--- src/rtl/scoreboard_ctrl.sv ---
// scoreboard_ctrl: allocates scoreboard slots in issue order, records
// out-of-order writeback completion, and retires the oldest finished slot
// in order. A flush squashes every uncommitted slot.
`timescale 1ns/1ps
module scoreboard_ctrl #(
    parameter int SB_ENTRIES = 8,
    parameter int IDX_W      = $clog2(SB_ENTRIES)
) (
    input  logic             clk_i,
    input  logic             rst_ni,
    input  logic             flush_i,
    input  logic             alloc_valid_i,
    output logic             alloc_ready_o,
    output logic [IDX_W-1:0] alloc_idx_o,
    input  logic             wb_valid_i,
    input  logic [IDX_W-1:0] wb_idx_i,
    input  logic             wb_ex_i,
    output logic             commit_valid_o,
    output logic [IDX_W-1:0] commit_idx_o,
    output logic             commit_ex_o,
    input  logic             commit_ack_i,
    output logic [IDX_W:0]   count_o,
    output logic             empty_o,
    output logic             full_o
);

    localparam logic [IDX_W:0] FULL_CNT = (IDX_W+1)'(SB_ENTRIES);

    logic [IDX_W-1:0]      issue_ptr;
    logic [IDX_W-1:0]      commit_ptr;
    logic [IDX_W:0]        cnt;
    logic [SB_ENTRIES-1:0] busy;
    logic [SB_ENTRIES-1:0] done;
    logic [SB_ENTRIES-1:0] ex;

    logic alloc_fire;
    logic commit_fire;
    logic wb_fire;

    // Handshake decode; alloc_ready_o looks only at registered count and
    // flush, so a same-cycle commit can never open a slot while full.
    always_comb begin
        full_o         = (cnt == FULL_CNT);
        empty_o        = (cnt == '0);
        count_o        = cnt;
        alloc_ready_o  = !full_o && !flush_i;
        alloc_idx_o    = issue_ptr;
        commit_valid_o = busy[commit_ptr] && done[commit_ptr] && !flush_i;
        commit_idx_o   = commit_ptr;
        commit_ex_o    = ex[commit_ptr];
        alloc_fire     = alloc_valid_i && alloc_ready_o;
        commit_fire    = commit_valid_o && commit_ack_i;
        // A slot being allocated this cycle is not yet busy, so a
        // writeback aimed at it is dropped here.
        wb_fire        = wb_valid_i && busy[wb_idx_i] && !done[wb_idx_i] && !flush_i;
    end

    // Pointer, occupancy and per-slot status update; flush overrides all.
    always_ff @(posedge clk_i or negedge rst_ni) begin
        if (!rst_ni) begin
            issue_ptr  <= '0;
            commit_ptr <= '0;
            cnt        <= '0;
            busy       <= '0;
            done       <= '0;
            ex         <= '0;
        end else if (flush_i) begin
            issue_ptr  <= '0;
            commit_ptr <= '0;
            cnt        <= '0;
            busy       <= '0;
            done       <= '0;
            ex         <= '0;
        end else begin
            // Alloc, writeback and commit touch distinct slots in any
            // single cycle, so their updates never collide.
            if (alloc_fire) begin
                busy[issue_ptr] <= 1'b1;
                done[issue_ptr] <= 1'b0;
                ex[issue_ptr]   <= 1'b0;
                issue_ptr       <= issue_ptr + IDX_W'(1);
            end
            if (wb_fire) begin
                done[wb_idx_i] <= 1'b1;
                ex[wb_idx_i]   <= wb_ex_i;
            end
            if (commit_fire) begin
                busy[commit_ptr] <= 1'b0;
                done[commit_ptr] <= 1'b0;
                commit_ptr       <= commit_ptr + IDX_W'(1);
            end
            case ({alloc_fire, commit_fire})
                2'b10:   cnt <= cnt + (IDX_W+1)'(1);
                2'b01:   cnt <= cnt - (IDX_W+1)'(1);
                default: cnt <= cnt;
            endcase
        end
    end

endmodule

--- config.mk ---
export PLATFORM = ihp-sg13g2
export DESIGN_NAME = scoreboard_ctrl
export DESIGN_NICKNAME = d
export VERILOG_FILES = /design/src/rtl/scoreboard_ctrl.sv
export SDC_FILE = /design/constraint.sdc
export NUM_CORES = 1
export LEC_CHECK = 0
export ABC_AREA = 1
export BUFFER_PORTS_ARGS = -buffer_cell sg13g2_buf_4
export CORE_ASPECT_RATIO = 1.2
export CORE_MARGIN = 20
export CORE_UTILIZATION = 55
export DETAILED_ROUTE_END_ITERATION = 10
export GPL_TIMING_DRIVEN = 0
export PLACE_DENSITY = 0.89
export SLEW_MARGIN = 25
export SYNTH_ARGS = -nofsm -noshare
export SYNTH_HDL_FRONTEND = slang
export SYNTH_SLANG_ARGS = --single-unit
export TNS_END_PERCENT = 10
--- constraint.sdc ---
create_clock -name clk_i -period 2.2 [get_ports clk_i]
set_input_delay 0.44 -clock clk_i [delete_from_list [all_inputs] [get_ports clk_i]]
set_output_delay 0.44 -clock clk_i [all_outputs]
set_load 0.05 [all_outputs]
==> results of run 1 <==
==> final timing paths <==
kind	start	to	slack (ns)	depth (start not counted)
min	busy[2]	busy[2]	0.31	2
min in group asynchronous	rst_ni	done[5]	0.60	2
max	commit_idx_o[0]	count_o[1]	0.40	12
max reg2reg	commit_idx_o[0]	count_o[1]	0.40	12
min reg2reg	busy[2]	busy[2]	0.31	2
max in group asynchronous	rst_ni	done[2]	1.02	4
==> where the power goes <==
part | switching (uW) | total [uW] | internal, uW
clock | 152 | 309 | 158
sequential | 8.41 | 858 | 849
combinational | 74.2 | 113 | 39.2
==> synth_stat cells (3+ instances only) <==
master | number | share of area [%]
nand4_1 | 4 | 1.2
inv_2 | 3 | 0.61
nor2_1 | 24 | 4.9
nor2b_1 | 5 | 1.3
a22oi_1 | 9 | 2.7
a21oi_1 | 32 | 8.2
inv_1 | 44 | 6.7
nand2b_1 | 5 | 1.3
nor2_2 | 3 | 0.92
nand3_1 | 14 | 3.6
nor3_1 | 16 | 4.1
nand2_1 | 46 | 9.4
o21ai_1 | 17 | 4.3
dfrbpq_1 | 34 | 47
==> layer usage <==
| layer | share of wire, % | GRT usage, % | wire length (um) | up-vias |
|---|---|---|---|---|
| Metal5 | 0.18 | 0 | 13 | - |
| Metal4 | 7.8 | 0.405 | 568 | 5 |
| Metal3 | 42 | 11.2 | 3080 | 90 |
| Metal2 | 50 | 19.7 | 3610 | 871 |
| Metal1 | - | - | - | 1001 |
==> layout make-up <==
| class | count | area, um^2 |
|---|---|---|
| plain buffers | 2 | 14.5 |
| flip-flops and latches | 34 | 1670 |
| clock inverters | 6 | 32.7 |
| multi-input cells | 184 | 1600 |
| inverters | 48 | 272 |
| repair buffers | 33 | 414 |
| fillers | 310 | 1940 |
| clock buffers | 9 | 131 |
==> stage by stage <==
stage / total power (uW) / area [um^2] / hold WS (ns) / util [%]
6_report: 1280 / 4130 / 0.310 / 68.1
5_1_grt: 1330 / 4130 / 0.323 / 68.1
4_1_cts: 1280 / 4130 / 0.310 / 68.1
3_5_place_dp: 981 / 3970 / 0.298 / 65.4
3_3_place_gp: 975 / 3900 / 0.290 / 64.3
2_1_floorplan: 928 / 3550 / 0.276 / -
==> worst min-delay path, stage by stage (launching register included) <==
cell,delay [ns]
dfrbpq_1,0.19
inv_1,0.04
a21oi_1,0.05
==> cell families after synthesis <==
family	count (synthesis)	synth area share [%]
AND/OR/NAND/NOR	122	28.2
buffers and inverters	50	8.07
AO/OA/AOI/OAI	61	16.4
flip-flops	34	46.9
XOR/XNOR	1	0.409
==> registers in the layout, indices dropped and copies added (netlist names) <==
signal	flops
count_o	4
commit_idx_o	3
alloc_idx_o	3
ex	8
done	8
busy	8
==> cell usage in the layout, fill, tap and decap left out, types with 5 or more instances in the layout <==
cell / instances
nor2b_1: 5
nor3_1: 16
inv_1: 50
dfrbpq_1: 34
nand3_1: 14
buf_1: 11
a22oi_1: 9
buf_4: 33
a21oi_1: 32
nor2_1: 24
nand2_1: 46
nand2b_1: 5
o21ai_1: 17
==> flow_summary.yaml, run 1 <==
setup_path:
  cp.required_ns: 2.29
  path_buf_inv: 4
  critical_path.top_delay_family: "simple AND/OR/NAND/NOR gates"
  start_kind: "flip-flop"
  end_kind: "flip-flop"
  critPathArrivalTime_ns: 1.89
  path_class: "flip-flop to flip-flop"
  path_cells: "inv_4 > buf_1 > nand2_1 > inv_1 > a21oi_1 > nand3_1 > nand4_1 > nand2_1 > inv_1 > nor2_2 > nand3_1 > o21ai_1"
  cp_max_fo: 8
  crit_slowest_cell: "nand4_1"
  cpPeakStageDelay_ns: 0.31
route:
  drc_errors: 0
  drt_iter0_drc: 110
  num_vias: 1967
  drt_pass1_iterations: 4
  wirelength_um: 7270
  viasPerCell: 6.22
  wire_per_inst_um: 23.0
  drtAntennaViolNets: 0
layout:
  drive_gt1_share_pct: 13.6
  n_antenna_cell: 0
  finalNetCount: 322
  final_cells: 316
  area_growth_pct: 16.2
grt:
  grt_max_degree: 9
  grt_pass1_wl_um: 11600
  antenna_found_initial: 0
  gr-usage-all-layers_pct: 7.55
  first_global_vias: 1904
  overflow: 0
floorplanning:
  core_um2: 6070
  die_area_um2: 14500
  nWellTaps: 0
  die_x_um: 113
  rows: 22
  io_pins: 25
  die_height_um: 128
  initial_core_util_pct: 58.6
logic_synthesis:
  yosysWarnings: 1
  syn-num-nets: 278
  synthCells: 268
  ys.flop_type: "dfrbpq_1"
  seq_area_frac_synth_pct: 46.9
  ys_types: 23
  synth_seq_cells: 34
  syn_area_um2: 3550
  syn_avg_cell_area_um2: 13.3
sta:
  setup_viol: 0
  worst_slew_pin_slew_ns: 0.325
  min_period_ns: 1.80
  setup_ws_ns: 0.401
  setup_tns_ns: 0
  slew_viol_final: 0
  period_share_pct: 81.8
  slew_headroom_pct: 87.0
  clock_skew_ns: 0.00801
  max_clock_freq_mhz: 556
  hold_violations: 0
  rsz0062_at_grt: "no"
  drv_fanout: 0
status:
  status: "finished, final reports clean"
run:
  cap_violations: 0
clocking:
  ctsHoldBuffers: 0
  clock_path_buffers: 2
  cts_sinks: 34
  cts_setup_buffers: 0
  ctsResizeCount: 0
  cts_buffers: 9
  cts_max_level: 3
  clk_pin_slew_worst_paths_ns: 0.04
  cts-root-buf: "buf_4"
  tritoncts: "built"
  clk_latency_ns: 0.23
pwr:
  vdd_drop_max_mv: 3.67
  leakagePower_uw: 0.140
  p_per_area_nw_per_um2: 310
placement:
  pre_cts_slack_ns: 0.462
  portBuffers: 24
  dp_hpwl_um: 5850
  dp.cells: 301
  gp_congestion: 0.521
worst_hold_path:
  hold_class: "flip-flop to flip-flop"
(Power assumes the default switching activity.)
==> run 2: changes to the inputs <==
==> constraint.sdc (replaced) <==
create_clock -name clk_i -period 1.8 [get_ports clk_i]
set_input_delay 0.36 -clock clk_i [delete_from_list [all_inputs] [get_ports clk_i]]
set_output_delay 0.36 -clock clk_i [all_outputs]
set_load 0.05 [all_outputs]
==> run 2 against run 1 <==
Power rose by 22%. Flip-flop and latch count stayed put. Cell count up 0.63%. Sequential power grew 22%. Register-to-register slack got worse by 0.25 ns. Hold slack worse by 0.00099 ns. Clock power rose by 23%. Routed wire length did not move. Setup slack worse by 0.25 ns. Die area unchanged. First-iteration DRC count up 26%. Critical endpoint unchanged. Highest routed layer is now Metal4.
==> flow_summary.yaml, run 2 (synthesis gave the netlist of run 1 again) <==
status:
  status: "finished, final reports clean"
sta:
  slew_headroom_pct: 90.5
  hold_violations: 0
  drv_fanout: 0
  rsz0062_at_grt: "no"
  setup_viol: 0
  setup_tns_ns: 0
  slew_viol_final: 0
  max_clock_freq_mhz: 607
  period_share_pct: 91.5
  worst_slew_pin_slew_ns: 0.239
  clock_skew_ns: 0.00802
  min_period_ns: 1.65
layout:
  n_antenna_cell: 0
  reg.largest.list: "busy x8, done x8, ex x8"
  mostFrequentLayoutCells: "50 x inv_1, 46 x nand2_1, 33 x dfrbpq_1, 33 x buf_4, 32 x a21oi_1"
  final_common_cell: "inv_1"
  fin_area_um2: 4150
  area_growth_pct: 16.8
  finalNetCount: 324
  drive_gt1_share_pct: 14.2
route:
  drt_iter0_drc: 139
  drtAntennaViolNets: 0
  wire_per_inst_um: 22.9
  wirelength_um: 7270
  drt_pass1_iterations: 4
  viasPerCell: 6.14
  num_vias: 1954
  drc_errors: 0
clocking:
  clk_pin_slew_worst_paths_ns: 0.04
  clk_latency_ns: 0.23
  ctsHoldBuffers: 0
  cts-root-buf: "buf_4"
  cts_sinks: 34
  clock_path_buffers: 2
  tritoncts: "built"
  cts_max_level: 3
  cts_buffers: 9
placement:
  gp_congestion: 0.521
  dp_hpwl_um: 5850
  portBuffers: 24
  dpl_cell_area_um2: 3970
grt:
  gr-usage-all-layers_pct: 7.55
  first_global_vias: 1904
  grt_pass1_wl_um: 11600
  antenna_found_initial: 0
  overflow: 0
  grt_max_degree: 9
setup_path:
  cp_max_fo: 8
  path_class: "flip-flop to flip-flop"
  end_kind: "flip-flop"
  cp.required_ns: 1.89
  start_kind: "flip-flop"
  critPathArrivalTime_ns: 1.74
pwr:
  vdd_drop_max_mv: 4.48
  internal_power_uw: 1280
  leakagePower_uw: 0.139
  p_per_area_nw_per_um2: 378
  clockPowerShare_pct: 24.2
  swShare_pct: 18.3
  p_seq_share_pct: 66.9
  p_comb_share_pct: 8.9
  p_switching_uw: 287
floorplanning:
  die_area_um2: 14500
  nWellTaps: 0
  io_pins: 25
  rows: 22
  core_um2: 6070
  initial_core_util_pct: 58.6
  die_height_um: 128
  die_x_um: 113
worst_hold_path:
  hold_class: "flip-flop to flip-flop"
run:
  cap_violations: 0
## run 2: cell types whose count changed in the layout (fill, tap and decap cells not counted), sizes merged
cell and change:
buf +2
## run 2: layout make-up
type | instances | area, um^2
Timing Repair Buffer | 35 | 430
Sequential cell | 34 | 1670
Fill cell | 308 | 1920
Inverter | 48 | 272
Clock buffer | 9 | 131
Clock inverter | 6 | 32.7
Multi-Input combinational cell | 184 | 1600
Buffer | 2 | 14.5
## run 2: worst paths after layout
| path | start | endpoint | slack (ns) | cells past startpoint |
|---|---|---|---|---|
| max | commit_idx_o[0] | count_o[1] | 0.15 | 14 |
| min | busy[2] | busy[2] | 0.31 | 2 |
| max reg2reg | commit_idx_o[0] | count_o[1] | 0.15 | 14 |
| min reg2reg | busy[2] | busy[2] | 0.31 | 2 |
| max in group asynchronous | rst_ni | done[2] | 0.70 | 4 |
| min in group asynchronous | rst_ni | done[0] | 0.52 | 2 |
## run 2: critical path, cell delays in order (launching register included)
cell      delay, ns
dfrbpq_2       0.23
inv_4          0.04
buf_1          0.13
nand2_1        0.09
inv_1          0.08
a21oi_1        0.08
nand3_1        0.14
and2_1         0.12
nand2_1        0.09
nand2b_1       0.08
nand2_1        0.10
inv_1          0.07
nor2_2         0.10
nand3_1        0.10
o21ai_1        0.05
## run 2: routing by layer
| metal | wire length [um] | global-route usage (%) |
|---|---|---|
| Metal3 | 3100 | 11.2 |
| Metal2 | 3610 | 19.7 |
| Metal5 | 0 | 0 |
| Metal4 | 561 | 0.405 |
## run 2: power groups by stage
stage	sequential [uW]	combinational, uW	clock [uW]
6_report	1050	139	379
5_1_grt	1050	149	424
3_3_place_gp	1060	132	0
4_1_cts	1050	139	383
2_1_floorplan	1080	57.5	0
3_5_place_dp	1060	139	0
## run 2: repair_timing
action | in CTS | in global routing
gates resized for setup | 0 | 1
setup buffers | 0 | 2
setup endpoints to repair | 0 | 4
## run 2: stage by stage
step                hold slack (ns)  setup slack, ns  util, %  instances  power [uW]
detailed placement            0.298           0.0623     65.4        301        1200
global route                  0.323           0.0213     68.4        318        1620
finish                        0.309            0.154     68.4        318        1570
global placement              0.290            0.251     64.3        292        1190
CTS                           0.310           0.0557     68.1        316        1570
floorplan                     0.276            0.124        -        268        1130
==> run 3: changes to the inputs <==
--- a/config.mk
+++ b/config.mk
@@ -7,12 +7,14 @@
 export LEC_CHECK = 0
 export ABC_AREA = 1
 export BUFFER_PORTS_ARGS = -buffer_cell sg13g2_buf_4
+export CELL_PAD_IN_SITES_DETAIL_PLACEMENT = 1
+export CELL_PAD_IN_SITES_GLOBAL_PLACEMENT = 1
 export CORE_ASPECT_RATIO = 1.2
 export CORE_MARGIN = 20
-export CORE_UTILIZATION = 55
+export CORE_UTILIZATION = 45
 export DETAILED_ROUTE_END_ITERATION = 10
 export GPL_TIMING_DRIVEN = 0
-export PLACE_DENSITY = 0.89
+export PLACE_DENSITY = 0.93
 export SLEW_MARGIN = 25
 export SYNTH_ARGS = -nofsm -noshare
 export SYNTH_HDL_FRONTEND = slang
==> run 3 against run 2 <==
Critical path type is now flip-flop to output pin. Clock-buffer cell count is the same. Maximum frequency grew 1.2%. First-iteration DRC count grew 4.3%. Non-clock buffer count did not move. Routed wire length rose by 15%. Utilization down 14 points. Combinational power about the same. Clock skew fell by 0.00070 ns. Critical path depth fell by 6. Sequential power about the same. Clock power is 4% higher.
==> flow_summary.yaml, run 3 (synthesis gave the netlist of run 1 again) <==
run:
  cap_violations: 0
setup_path:
  r2r-end: "count_o[3]"
  r2r_start: "commit_idx_o[0]"
  reg2reg_depth: 14
  path_buf_inv: 4
  path_class: "flip-flop to output pin"
  start_kind: "flip-flop"
  path_cells: "inv_4 > buf_2 > nand2_1 > inv_1 > a22oi_1 > nand2b_1 > nand4_1 > buf_4"
  end_kind: "output pin"
  critical_path.top_delay_family: "buffers and inverters"
  cp-startpoint: "commit_idx_o[0]"
  critPathArrivalTime_ns: 1.27
  cp_max_fo: 8
  cpPeakStageDelay_ns: 0.25
  cp.required_ns: 1.44
  r2r_slack_ns: 0.19
  crit_slowest_cell: "dfrbpq_2"
floorplanning:
  core_um2: 7620
  die_x_um: 121
  initial_core_util_pct: 46.6
  io_pins: 25
  die_height_um: 137
  nWellTaps: 0
  die_area_um2: 16600
  rows: 25
sta:
  slew_headroom_pct: 89.8
  setup_ws_ns: 0.173
  fin_hold_ws_ns: 0.308
  setup_tns_ns: 0
  drv_fanout: 0
  max_clock_freq_mhz: 615
  clock_skew_ns: 0.00732
  rsz0062_at_grt: "no"
  period_share_pct: 90.4
  setup_viol: 0
  slew_viol_final: 0
  hold_violations: 0
  min_period_ns: 1.63
  worst_slew_pin_slew_ns: 0.255
grt:
  first_global_vias: 2018
  grt_max_degree: 9
  overflow: 0
  gr-usage-all-layers_pct: 7.40
  grt_pass1_wl_um: 13300
  antenna_found_initial: 0
route:
  drc_errors: 0
  wirelength_um: 8390
  drt_pass1_iterations: 4
  wirelength_metal2_um: 4640
  wire_per_inst_um: 26.4
  viasPerCell: 6.30
  num_vias: 2002
  wl_metal3_um: 3490
  drt_iter0_drc: 145
  drtAntennaViolNets: 0
  route.metal4.wl_um: 228
worst_hold_path:
  hold_start: "busy[4]"
  min_to: "busy[4]"
  hold_class: "flip-flop to flip-flop"
  min_delay_path_depth: 2
clocking:
  cts_max_level: 3
  cts_sinks: 34
  tritoncts: "built"
  ctsHoldBuffers: 0
  clock_path_buffers: 2
  cts-root-buf: "buf_4"
  clk_pin_slew_worst_paths_ns: 0.04
  cts_buffers: 9
  clk_latency_ns: 0.23
placement:
  pre_cts_slack_ns: 0.0504
  gp_congestion: 0.499
  dp_hpwl_um: 6650
  portBuffers: 24
pwr:
  vdd_drop_max_mv: 2.20
  leakagePower_uw: 0.196
  p_per_area_nw_per_um2: 381
layout:
  n_antenna_cell: 0
  seqCellArea_um2: 1670
  mostFrequentLayoutCells: "50 x inv_1, 45 x nand2_1, 33 x dfrbpq_1, 33 x buf_4, 32 x a21oi_1"
  drive_gt1_share_pct: 14.8
  finalNetCount: 324
  final_common_cell: "inv_1"
  area_growth_pct: 16.9
  multi_input_area_um2: 1600
  n_fill_cell: 575
  reg.largest.list: "busy x8, done x8, ex x8"
status:
  status: "finished, final reports clean"
run 3: changes by cell type in the layout (fill, tap and decap cells not counted):
cell and delta:
buf_1 -1, buf_2 +1, nand2_1 -1, nand2_2 +1
run 3: through the flow:
step | instance area (um^2) | utilization (%) | instances | total power (uW)
after global placement | 3900 | 51.2 | 292 | 1190
after floorplan | 3550 | - | 268 | 1130
final | 4150 | 54.5 | 318 | 1580
after global routing | 4150 | 54.5 | 318 | 1630
after CTS | 4130 | 54.2 | 316 | 1580
after detailed placement | 3970 | 52.0 | 301 | 1200
run 3: metal layers:
layer / vias to the layer above / part of all wire, % / track usage [%]
Metal1: 1005 / - / -
Metal2: 953 / 55 / 19.4
Metal3: 42 / 42 / 11.0
Metal4: 2 / 2.7 / 0
Metal5: - / 0.30 / 0
run 3: worst min-delay path, delay by kind of cell (launching register included):
family,cells,cell delay [ns]
AO/OA/AOI/OAI,1,0.05
buffers and inverters,1,0.04
flip-flops,1,0.19
run 3: what timing repair did:
action                                  4_1_cts  5_1_grt
resized for setup                             0        3
setup buffers                                 0        2
endpoints found under the setup margin        0       15
endpoints found under the hold margin         0        0
run 3: area by class of cell:
type	count	share of cell area, %
flip-flops and latches	34	40.1
clock buffers	9	3.15
clock inverters	6	0.786
multi-input cells	184	38.6
inverters	48	6.55
repair buffers	35	10.4
plain buffers	2	0.349
run 3: how the worst max path moves through the flow:
stage / depth (start not counted) / slack (ns) / end
2_1_floorplan: 12 / 0.12 / count_o[3]
3_3_place_gp: 11 / 0.20 / count_o[2]
3_5_place_dp: 12 / 0.05 / count_o[1]
4_1_cts: 12 / 0.01 / count_o[1]
5_1_grt: 14 / 0.05 / count_o[3]
6_report: 8 / 0.17 / commit_ex_o
run 3: power breakdown:
| part | internal (uW) | switching, uW | total, uW |
|---|---|---|---|
| Sequential | 1040 | 10.1 | 1050 |
| Combinational | 48.0 | 93.8 | 142 |
| Clock | 193 | 199 | 393 |
